`src/rtl/vga_timing_pkg.sv`:
```
// vga_timing_pkg: shared 640x480@60 raster constants, counter widths and
// the run-flag state type. Imported by the timing generator and painters.
package vga_timing_pkg;

    localparam int unsigned H_VISIBLE = 640;
    localparam int unsigned H_FRONT   = 16;
    localparam int unsigned H_SYNC    = 96;
    localparam int unsigned H_BACK    = 48;
    localparam int unsigned H_TOTAL   = H_VISIBLE + H_FRONT + H_SYNC + H_BACK;

    localparam int unsigned V_VISIBLE = 480;
    localparam int unsigned V_FRONT   = 10;
    localparam int unsigned V_SYNC    = 2;
    localparam int unsigned V_BACK    = 33;
    localparam int unsigned V_TOTAL   = V_VISIBLE + V_FRONT + V_SYNC + V_BACK;

    localparam int unsigned HPOS_W = 10;
    localparam int unsigned VPOS_W = 10;

    localparam logic SYNC_ACTIVE = 1'b0;

    typedef enum logic {
        IDLE = 1'b0,
        RUN  = 1'b1
    } run_state_t;

endpackage

```
`src/rtl/vga_timing_generator_if.sv`:
```
// vga_timing_generator_if: raster position, syncs and strobes produced by
// the timing generator (master) and consumed by painter stages (slave).
interface vga_timing_generator_if;
    import vga_timing_pkg::*;

    logic [HPOS_W-1:0] hpos;
    logic [VPOS_W-1:0] vpos;
    logic              hsync;
    logic              vsync;
    logic              display_on;
    logic              line_start;
    logic              frame_start;
    logic              pix_stb;

    modport master (
        output hpos, vpos, hsync, vsync, display_on, line_start, frame_start, pix_stb
    );

    modport slave (
        input hpos, vpos, hsync, vsync, display_on, line_start, frame_start, pix_stb
    );

endinterface

```
`src/rtl/vga_axis_counter.sv`:
```
// vga_axis_counter: one raster axis. Enabled position counter wrapping at
// TOTAL-1, combinational wrap/next-visible, and a sync output registered
// from the next-state position so it lines up with pos.
module vga_axis_counter
    import vga_timing_pkg::*;
#(
    parameter int unsigned W          = HPOS_W,
    parameter int unsigned TOTAL      = 800,
    parameter int unsigned VISIBLE    = 640,
    parameter int unsigned SYNC_FIRST = 656,
    parameter int unsigned SYNC_LAST  = 751,
    parameter logic        SYNC_LEVEL = 1'b0
) (
    input  logic         clk,
    input  logic         rst_n,
    input  logic         en,
    output logic [W-1:0] pos,
    output logic         wrap,
    output logic         sync,
    output logic         next_visible
);

    localparam logic [W-1:0] LAST    = W'(TOTAL - 1);
    localparam logic [W-1:0] VIS_END = W'(VISIBLE);
    localparam logic [W-1:0] S_FIRST = W'(SYNC_FIRST);
    localparam logic [W-1:0] S_LAST  = W'(SYNC_LAST);

    logic [W-1:0] pos_next;

    // Next position: explicit compare against TOTAL-1, no overflow reliance
    always_comb begin
        wrap     = en && (pos == LAST);
        pos_next = pos;
        if (wrap) begin
            pos_next = '0;
        end else if (en) begin
            pos_next = pos + 1'b1;
        end
        next_visible = (pos_next < VIS_END);
    end

    // Position and sync registers, sync decoded from the incoming position
    always_ff @(posedge clk or negedge rst_n) begin
        if (!rst_n) begin
            pos  <= '0;
            sync <= ~SYNC_LEVEL;
        end else begin
            pos  <= pos_next;
            sync <= (pos_next >= S_FIRST && pos_next <= S_LAST) ? SYNC_LEVEL : ~SYNC_LEVEL;
        end
    end

endmodule

```
`src/rtl/vga_timing_generator.sv`:
```
// vga_timing_generator: 640x480@60 raster timing. Every output is
// registered from next-state counter values, so all of them describe the
// hpos/vpos presented in the same cycle.
// Optional macro VGA_CLKDIV2_EN: pix_stb on alternate clks, each position
// held two clks (for a 50 MHz clk).
module vga_timing_generator #(
    parameter int unsigned H_VISIBLE   = vga_timing_pkg::H_VISIBLE,
    parameter int unsigned H_FRONT     = vga_timing_pkg::H_FRONT,
    parameter int unsigned H_SYNC      = vga_timing_pkg::H_SYNC,
    parameter int unsigned H_BACK      = vga_timing_pkg::H_BACK,
    parameter int unsigned V_VISIBLE   = vga_timing_pkg::V_VISIBLE,
    parameter int unsigned V_FRONT     = vga_timing_pkg::V_FRONT,
    parameter int unsigned V_SYNC      = vga_timing_pkg::V_SYNC,
    parameter int unsigned V_BACK      = vga_timing_pkg::V_BACK,
    parameter logic        SYNC_ACTIVE = vga_timing_pkg::SYNC_ACTIVE
) (
    input  logic                          clk,
    input  logic                          rst_n,
    vga_timing_generator_if.master        vga
);

    localparam int unsigned H_TOTAL = H_VISIBLE + H_FRONT + H_SYNC + H_BACK;
    localparam int unsigned V_TOTAL = V_VISIBLE + V_FRONT + V_SYNC + V_BACK;

    vga_timing_pkg::run_state_t state;

    logic start;
    logic adv;
    logic h_wrap;
    logic v_wrap;
    logic h_next_visible;
    logic v_next_visible;
`ifdef VGA_CLKDIV2_EN
    logic phase;
`endif

    // Counter step condition: every RUN clk, or every other RUN clk when divided
    always_comb begin
        start = (state == vga_timing_pkg::IDLE);
`ifdef VGA_CLKDIV2_EN
        adv = !start && !phase;
`else
        adv = !start;
`endif
    end

    vga_axis_counter #(
        .W          (vga_timing_pkg::HPOS_W),
        .TOTAL      (H_TOTAL),
        .VISIBLE    (H_VISIBLE),
        .SYNC_FIRST (H_VISIBLE + H_FRONT),
        .SYNC_LAST  (H_VISIBLE + H_FRONT + H_SYNC - 1),
        .SYNC_LEVEL (SYNC_ACTIVE)
    ) u_h (
        .clk          (clk),
        .rst_n        (rst_n),
        .en           (adv),
        .pos          (vga.hpos),
        .wrap         (h_wrap),
        .sync         (vga.hsync),
        .next_visible (h_next_visible)
    );

    vga_axis_counter #(
        .W          (vga_timing_pkg::VPOS_W),
        .TOTAL      (V_TOTAL),
        .VISIBLE    (V_VISIBLE),
        .SYNC_FIRST (V_VISIBLE + V_FRONT),
        .SYNC_LAST  (V_VISIBLE + V_FRONT + V_SYNC - 1),
        .SYNC_LEVEL (SYNC_ACTIVE)
    ) u_v (
        .clk          (clk),
        .rst_n        (rst_n),
        .en           (h_wrap),
        .pos          (vga.vpos),
        .wrap         (v_wrap),
        .sync         (vga.vsync),
        .next_visible (v_next_visible)
    );

    // Run flag and registered strobes; a position is first presented either
    // on the IDLE->RUN edge or on the edge where its axis wrapped
    always_ff @(posedge clk or negedge rst_n) begin
        if (!rst_n) begin
            state           <= vga_timing_pkg::IDLE;
            vga.display_on  <= 1'b0;
            vga.line_start  <= 1'b0;
            vga.frame_start <= 1'b0;
`ifdef VGA_CLKDIV2_EN
            phase           <= 1'b0;
            vga.pix_stb     <= 1'b0;
`else
            vga.pix_stb     <= 1'b1;
`endif
        end else begin
            state           <= vga_timing_pkg::RUN;
            vga.display_on  <= h_next_visible && v_next_visible;
            vga.line_start  <= start || h_wrap;
            vga.frame_start <= start || v_wrap;
`ifdef VGA_CLKDIV2_EN
            phase           <= start ? 1'b1 : !phase;
            vga.pix_stb     <= start || adv;
`else
            vga.pix_stb     <= 1'b1;
`endif
        end
    end

endmodule

```
`src/flat_wrapper.sv`:
```
// flat-port wrapper written by rule: the top's interface ports become plain ports
module vga_timing_generator_flat 
#(
    parameter int unsigned H_VISIBLE   = vga_timing_pkg::H_VISIBLE,
    parameter int unsigned H_FRONT     = vga_timing_pkg::H_FRONT,
    parameter int unsigned H_SYNC      = vga_timing_pkg::H_SYNC,
    parameter int unsigned H_BACK      = vga_timing_pkg::H_BACK,
    parameter int unsigned V_VISIBLE   = vga_timing_pkg::V_VISIBLE,
    parameter int unsigned V_FRONT     = vga_timing_pkg::V_FRONT,
    parameter int unsigned V_SYNC      = vga_timing_pkg::V_SYNC,
    parameter int unsigned V_BACK      = vga_timing_pkg::V_BACK,
    parameter logic        SYNC_ACTIVE = vga_timing_pkg::SYNC_ACTIVE
)
  (clk, rst_n, vga_hpos, vga_vpos, vga_hsync, vga_vsync, vga_display_on, vga_line_start, vga_frame_start, vga_pix_stb);
  vga_timing_generator_if vga_i ();
  input  logic clk;
  input  logic rst_n;
  output wire logic [$bits(vga_i.hpos)-1:0] vga_hpos;
  output wire logic [$bits(vga_i.vpos)-1:0] vga_vpos;
  output wire logic [$bits(vga_i.hsync)-1:0] vga_hsync;
  output wire logic [$bits(vga_i.vsync)-1:0] vga_vsync;
  output wire logic [$bits(vga_i.display_on)-1:0] vga_display_on;
  output wire logic [$bits(vga_i.line_start)-1:0] vga_line_start;
  output wire logic [$bits(vga_i.frame_start)-1:0] vga_frame_start;
  output wire logic [$bits(vga_i.pix_stb)-1:0] vga_pix_stb;
  assign vga_hpos = vga_i.hpos;
  assign vga_vpos = vga_i.vpos;
  assign vga_hsync = vga_i.hsync;
  assign vga_vsync = vga_i.vsync;
  assign vga_display_on = vga_i.display_on;
  assign vga_line_start = vga_i.line_start;
  assign vga_frame_start = vga_i.frame_start;
  assign vga_pix_stb = vga_i.pix_stb;
  vga_timing_generator #(.H_VISIBLE(H_VISIBLE), .H_FRONT(H_FRONT), .H_SYNC(H_SYNC), .H_BACK(H_BACK), .V_VISIBLE(V_VISIBLE), .V_FRONT(V_FRONT), .V_SYNC(V_SYNC), .V_BACK(V_BACK), .SYNC_ACTIVE(SYNC_ACTIVE)) u_core (.clk(clk), .rst_n(rst_n), .vga(vga_i));
endmodule
```
`config.mk`:
```
export PLATFORM = asap7
export DESIGN_NAME = vga_timing_generator_flat
export DESIGN_NICKNAME = d
export VERILOG_FILES = /design/src/rtl/vga_timing_pkg.sv /design/src/rtl/vga_timing_generator_if.sv /design/src/rtl/vga_axis_counter.sv /design/src/rtl/vga_timing_generator.sv /design/src/flat_wrapper.sv
export SDC_FILE = /design/constraint.sdc
export NUM_CORES = 1
export LEC_CHECK = 0
export ABC_AREA = 1
export BUFFER_PORTS_ARGS = -buffer_cell BUFx4_ASAP7_75t_R
export CORE_MARGIN = 1.5
export CORE_UTILIZATION = 35
export CORNER = BC
export CTS_BUF_LIST = BUFx8_ASAP7_75t_R
export CTS_CLUSTER_DIAMETER = 5
export DETAILED_ROUTE_END_ITERATION = 8
export SKIP_CTS_REPAIR_TIMING = 1
export SLEW_MARGIN = 40
export SYNTH_ARGS = -nofsm -noshare
export SYNTH_HDL_FRONTEND = slang
export SYNTH_HIERARCHICAL = 1
export SYNTH_MINIMUM_KEEP_SIZE = 0
export SYNTH_SLANG_ARGS = --single-unit
```
`constraint.sdc`:
```
# times in ps, capacitances in fF
create_clock -name clk -period 280 [get_ports clk]
set_clock_uncertainty 5 [all_clocks]
set_input_delay 14 -clock clk [delete_from_list [all_inputs] [get_ports clk]]
set_output_delay 14 -clock clk [all_outputs]
set_load 2 [all_outputs]
```
==> flow_metrics.py, run 1 <==
metrics = {
    "pwr": {
        "max-vdd-ir-drop_mv": 3.27,
        "power_leakage_nw": 16.7,
        "power_density_mw_per_mm2": 13600,
        "design_power_total_mw": 0.431,
    },
    "synth": {
        "sequential_element_share_of_the_synthesized_area_pct": 38.5,
        "netlist_top_cells_area": "DFFASRHQNx1_ASAP7_75t_R 38%, NOR2x1_ASAP7_75t_R 5.8%, NOR2x2_ASAP7_75t_R 5.7%, NAND2x2_ASAP7_75t_R 5.1%, INVx1_ASAP7_75t_R 4.4%",
        "netlist_instances": 179,
        "synth.ff_latch_count": 26,
        "synth-compound-area-share_pct": 8.36,
        "synth_top_area_share_pct": 38.5,
        "post_synth_instance_area_um2": 25.6,
        "post_synth_xor_area_fraction_pct": 5.01,
        "synthesis.area_per_instance_um2": 0.143,
        "yosysTopAreaCell": "DFFASRHQNx1_ASAP7_75t_R",
        "yosys.area_share.simple_pct": 36.8,
        "synthAdderAreaFrac_pct": 0,
        "largest_family_of_logic_cells_by_synthesized_area": "simple AND/OR/NAND/NOR gates",
        "ys_warn_count": 35,
        "synth.lib_cells_used.distinct": 31,
    },
    "critical_path": {
        "worstReg2RegStart": "u_core/u_h/pos[1]",
        "worstSetupStartpoint": "u_core/u_h/pos[1]",
        "cp.required_ps": 297,
        "reg2reg_depth": 13,
        "r2r_setup_slack_ps": 20,
        "worstSetupStartpointType": "flop",
        "cp_cell_sequence": "NOR2x2 > INVx3 > NOR3x2 > AND2x2 > INVx4 > NOR3x1 > INVx1 > NOR2x1 > AOI21x1 > OAI21x1 > INVx1 > AOI21x1 > AND2x2",
        "critical_path_s_largest_stage_delay_ps": 56,
        "worstPathMaxFanout": 7,
        "critical_path.reg2reg.endpoint": "u_core/vga.display_on",
        "timing.critical_path.to_type": "flop",
        "worst_path_max_delay_cell": "DFFASRHQNx1_ASAP7_75t_R",
        "data_arrival_time_of_the_critical_path_ps": 277,
        "critical_path.endpoint": "u_core/vga.display_on",
        "path_class": "flop to flop",
    },
    "clocking": {
        "clk_latency_worst_skew_pair_ps": 35,
        "clk_path_buf_depth": 2,
        "tritoncts_buffer_count": 3,
        "clkSlewWorstSetupHoldPaths_ps": 15,
        "ctsHtreeMaxLevel": 1,
        "clockRootBuffer": "BUFx8_ASAP7_75t_R",
        "tritoncts_clock_tree": "done",
        "tritoncts_num_sinks": 26,
    },
    "placed_design": {
        "place.gp.congestion": 0.517,
        "dp_hpwl_um": 334,
        "dpl.cell_count": 288,
        "pre_cts_slack_ps": 23.1,
        "count_of_input_and_output_buffers": 26,
        "dpl_cell_area_um2": 30.7,
    },
    "cells_and_area": {
        "layout_common_cells": "28 x TIEHIx1_ASAP7_75t_R, 26 x BUFx4_ASAP7_75t_R, 26 x INVx1_ASAP7_75t_R, 26 x DFFASRHQNx1_ASAP7_75t_R, 17 x NOR2x1_ASAP7_75t_R",
        "layout.core_utilization_pct": 44.2,
        "insertedDiodeCount": 0,
        "final_area_um2": 31.6,
        "layout_commonest_cell": "TIEHIx1_ASAP7_75t_R",
        "num-nets-final": 237,
        "instances_no_fill": 296,
        "area_delta_synth_final_pct": 23.3,
        "layout-drive-gt1-share_pct": 39.3,
    },
    "timing": {
        "achievable-frequency_mhz": 3850,
        "fin_ws_ps": 20.5,
        "final_hold_viol_count": 0,
        "worstMarginPinSlew_ps": 85.1,
        "maxSlewViolCount": 0,
        "grt_setup_unrepaired": "false",
        "setup_violations": 0,
        "maxSlewHeadroom_pct": 73.4,
        "fin_hold_ws_ps": 4.56,
        "fin_crit_sh_pct": 92.7,
        "totalNegativeSetupSlack_ps": 0,
        "finalWorstPathRequiredPeriod_ps": 260,
    },
    "global_routing": {
        "number_of_global_route_vias_before_repair": 1460,
        "grt_first_pass_wirelength_um": 684,
        "global_route.usage.total_pct": 3.90,
        "grt_start_max_net_pins": 27,
        "globalRouteOverflowTotal": 0,
    },
    "drt": {
        "avgViaCountPerCell": 5.09,
        "via_count": 1507,
        "postRouteWirelength_um": 420,
        "first_iter_violations": 14,
        "detail_route.wl_per_cell_um": 1.42,
        "drt_first_pass_iters": 2,
        "drc": 0,
        "ant_nets": 0,
    },
    "floorplan": {
        "die_height_um": 11.6,
        "ioPinCount": 28,
        "placement_rows": 31,
        "starting_density_of_the_core_pct": 35.9,
        "core_box_area_um2": 71.4,
        "die_area_um2": 134,
        "die_x_um": 11.6,
    },
    "min_path": {
        "worstHoldPathType": "input pin to async pin",
    },
    "status": {
        "status": "completed",
    },
    "job": {
        "max_cap_viol_count": 0,
    },
}
## critical path, delay by kind of cell (launching register included)
kind            cells  cell delay [ps]
compound gates      3               35
buf+inv             4               41
flops               1               56
simple gates        6              105
## cell families (layout without fill, tap and decap cells)
family                 count (synthesis)  after routing
other                                  3             28
AO/OA/AOI/OAI                         19             19
AND/OR/NAND/NOR                       77             77
XOR/XNOR                               8              8
flip-flops                            26             26
buffers and inverters                 46             76
## synthesized netlist by cell type
master                   count
NAND2x1_ASAP7_75t_R         12
DFFASRHQNx1_ASAP7_75t_R     26
AO21x1_ASAP7_75t_R           1
NOR3x1_ASAP7_75t_R           4
NOR2x2_ASAP7_75t_R          10
AND3x1_ASAP7_75t_R           5
BUFx3_ASAP7_75t_R            1
XOR2x2_ASAP7_75t_R           7
INVx4_ASAP7_75t_R            3
AND5x1_ASAP7_75t_R           1
BUFx6f_ASAP7_75t_R           2
OA21x2_ASAP7_75t_R           2
XNOR2x2_ASAP7_75t_R          1
INVx3_ASAP7_75t_R            2
TIEHIx1_ASAP7_75t_R          3
AND2x2_ASAP7_75t_R           7
BUFx2_ASAP7_75t_R            1
NAND3x1_ASAP7_75t_R          5
OAI21x1_ASAP7_75t_R          6
NOR2x1_ASAP7_75t_R          17
AND4x1_ASAP7_75t_R           2
AO21x2_ASAP7_75t_R           1
BUFx4f_ASAP7_75t_R           1
NOR3x2_ASAP7_75t_R           1
NAND2x2_ASAP7_75t_R          9
INVx5_ASAP7_75t_R            2
AND2x4_ASAP7_75t_R           1
AOI21x1_ASAP7_75t_R          9
INVx1_ASAP7_75t_R           26
INVx2_ASAP7_75t_R            8
NAND3x2_ASAP7_75t_R          3
## final cells by class
type                    count  area [um2]
fillers                   392        39.8
multi-input cells         104        12.9
flip-flops and latches     26        9.86
repair buffers             31        3.03
inverters                  41        2.22
well taps                  62        1.81
tie cells                  28        1.22
clock buffers               3       0.525
clock inverters             1      0.0729
## report_power, final
group	total (mW)	switching, mW	leakage [nW]	internal [mW]
logic	0.178	0.0982	13.3	0.0794
clock network	0.0971	0.0464	0.506	0.0507
registers	0.156	0.0272	2.85	0.129
total	0.431	0.172	16.7	0.259
## routing by layer
metal	GRT usage, %	wire length (um)	up-vias
M6	0	0	0
M2	8.56	176	832
M5	1.65	18	0
M1	-	-	609
M7	0	0	-
M3	7.78	204	45
M4	1.03	20	21
## registers in the layout (all words and copies together), names as in the netlist
| register | cells |
|---|---|
| u_core/u_h/pos | 10 |
| u_core/u_v/pos | 10 |
| u_core/adv | 1 |
| u_core/u_h/sync | 1 |
| u_core/u_v/sync | 1 |
| u_core/vga.display_on | 1 |
| u_core/vga.frame_start | 1 |
| u_core/vga.line_start | 1 |
## worst min-delay path by stage
stage                     startpoint           endpoint  slack (ps)
after floorplan                rst_n    u_core/u_h/sync         -17
after global placement         rst_n  u_core/u_h/pos[2]          19
after detailed placement       rst_n  u_core/u_h/pos[2]          19
after CTS                      rst_n  u_core/u_h/pos[2]         -18
after global routing           rst_n    u_core/u_h/sync           5
final                          rst_n    u_core/u_h/sync           5
Power figures use the tool's default switching activity.
==> inputs of run 2 (changes only) <==
CELL_PAD_IN_SITES_DETAIL_PLACEMENT = 1   (was unset)
CELL_PAD_IN_SITES_GLOBAL_PLACEMENT = 1   (was unset)
CORE_ASPECT_RATIO = 0.8   (was unset)
PLACE_DENSITY = 0.63   (was unset)
==> flow_metrics.py, run 2 (synthesis results as in run 1) <==
metrics = {
    "cells_and_area": {
        "num-nets-final": 237,
        "reg.largest.list": "u_core/u_h/pos (10), u_core/u_v/pos (10)",
        "insertedDiodeCount": 0,
        "fillers": 445,
        "layout_commonest_cell": "TIEHIx1_ASAP7_75t_R",
        "layout.core_utilization_pct": 45.2,
        "instances_no_fill": 287,
        "area_delta_synth_final_pct": 22.1,
        "layout_common_cells": "28 x TIEHIx1_ASAP7_75t_R, 26 x BUFx4_ASAP7_75t_R, 26 x INVx1_ASAP7_75t_R, 26 x DFFASRHQNx1_ASAP7_75t_R, 17 x NOR2x1_ASAP7_75t_R",
        "layout-drive-gt1-share_pct": 39.1,
    },
    "job": {
        "max_cap_viol_count": 0,
    },
    "floorplan": {
        "core_box_area_um2": 69.3,
        "placement_rows": 27,
        "ioPinCount": 28,
        "die_height_um": 10.7,
        "die_area_um2": 134,
        "die_x_um": 12.6,
        "starting_density_of_the_core_pct": 37.0,
    },
    "drt": {
        "via_count": 1598,
        "postRouteWirelength_um": 471,
        "drt_first_pass_iters": 2,
        "first_iter_violations": 25,
        "drc": 0,
        "detail_route.wl_per_cell_um": 1.64,
        "avgViaCountPerCell": 5.57,
        "ant_nets": 0,
    },
    "critical_path": {
        "critical_path.reg2reg.endpoint": "u_core/vga.display_on",
        "worstReg2RegStart": "u_core/u_h/pos[1]",
        "worstPathMaxFanout": 7,
        "path_class": "flop to flop",
        "worstSetupStartpointType": "flop",
        "reg2reg_depth": 13,
        "timing.critical_path.to_type": "flop",
        "r2r_setup_slack_ps": 19,
        "data_arrival_time_of_the_critical_path_ps": 278,
        "cp.required_ps": 298,
    },
    "timing": {
        "fin_ws_ps": 19.5,
        "totalNegativeSetupSlack_ps": 0,
        "finalWorstPathRequiredPeriod_ps": 261,
        "grt_setup_unrepaired": "false",
        "maxSlewViolCount": 0,
        "final_hold_viol_count": 0,
        "fin_hold_ws_ps": 2.18,
        "setup_violations": 0,
        "maxSlewHeadroom_pct": 73.3,
        "fin_crit_sh_pct": 93.1,
        "worstMarginPinSlew_ps": 85.6,
        "achievable-frequency_mhz": 3840,
    },
    "global_routing": {
        "number_of_global_route_vias_before_repair": 1558,
        "grt_first_pass_wirelength_um": 764,
        "global_route.usage.total_pct": 4.46,
        "globalRouteOverflowTotal": 0,
        "grt_start_max_net_pins": 27,
    },
    "status": {
        "status": "completed",
    },
    "placed_design": {
        "dp_hpwl_um": 371,
        "count_of_input_and_output_buffers": 26,
        "pre_cts_slack_ps": 21.7,
        "dpl.cell_count": 280,
        "place.gp.congestion": 0.516,
    },
    "clocking": {
        "clk_latency_worst_skew_pair_ps": 36,
        "ctsHtreeMaxLevel": 1,
        "tritoncts_clock_tree": "done",
        "clockRootBuffer": "BUFx8_ASAP7_75t_R",
        "clk_path_buf_depth": 2,
        "tritoncts_buffer_count": 3,
        "tritoncts_num_sinks": 26,
        "clkSlewWorstSetupHoldPaths_ps": 14,
    },
    "min_path": {
        "worstHoldPathType": "input pin to async pin",
    },
    "pwr": {
        "power_leakage_nw": 16.6,
        "power_density_mw_per_mm2": 13700,
        "max-vdd-ir-drop_mv": 3.51,
    },
}
[run 2: cell types whose count changed in the layout (fill, tap and decap cells not counted), sizes merged]
cell and delta:
INV -1
[run 2: worst max-delay path by stage]
stage,start,endpoint,slack (ps),cells past startpoint
after global routing,u_core/u_h/pos[0],u_core/vga.display_on,10,12
after detailed placement,u_core/u_h/pos[1],u_core/vga.display_on,22,13
after global placement,u_core/u_h/pos[0],u_core/vga.display_on,26,12
after CTS,u_core/u_h/pos[1],u_core/vga.display_on,20,13
final,u_core/u_h/pos[1],u_core/vga.display_on,19,13
after floorplan,u_core/u_h/pos[0],u_core/vga.display_on,35,12
[run 2: cell type report]
cell class,count,area [um2],area share [%]
inverter,41,2.22,7.08
tap,54,1.57,5.03
tie,28,1.22,3.91
timing repair buffer,31,3.03,9.69
clock buffer,3,0.525,1.68
multi-input combinational,104,12.9,41.1
sequential,26,9.86,31.5
[run 2: worst max-delay path, cell delays in order, from the launching register on]
cell	delay, ps
DFFASRHQNx1_ASAP7_75t_R	56
NOR2x2_ASAP7_75t_R	19
INVx3_ASAP7_75t_R	12
NOR3x2_ASAP7_75t_R	11
AND2x2_ASAP7_75t_R	28
INVx4_ASAP7_75t_R	11
NOR3x1_ASAP7_75t_R	16
INVx1_ASAP7_75t_R	11
NOR2x1_ASAP7_75t_R	14
AOI21x1_ASAP7_75t_R	12
OAI21x1_ASAP7_75t_R	16
INVx1_ASAP7_75t_R	9
AOI21x1_ASAP7_75t_R	9
AND2x2_ASAP7_75t_R	15
[run 2: report_power, final]
| group | total (mW) | switching, mW | internal [mW] |
|---|---|---|---|
| Sequential | 0.156 | 0.0275 | 0.129 |
| Combinational | 0.178 | 0.0987 | 0.0794 |
| Clock | 0.0931 | 0.0442 | 0.0490 |
| Total | 0.427 | 0.170 | 0.257 |
[run 2: layer usage]
layer  vias up  GRT usage, %  wire length [um]
M2         903          10.6               200
M1         608             -                 -
M3          67          8.32               225
M6           0             0                 0
M4          20          1.27                26
M7           -             0                 0
M5           0          1.56                19
[run 2: through the flow]
step,power [mW],cell area (um2)
3_5_place_dp,0.338,30.5
2_1_floorplan,0.292,26.7
4_1_cts,0.431,31.0
3_3_place_gp,0.337,30.5
5_1_grt,0.444,31.3
6_report,0.427,31.3
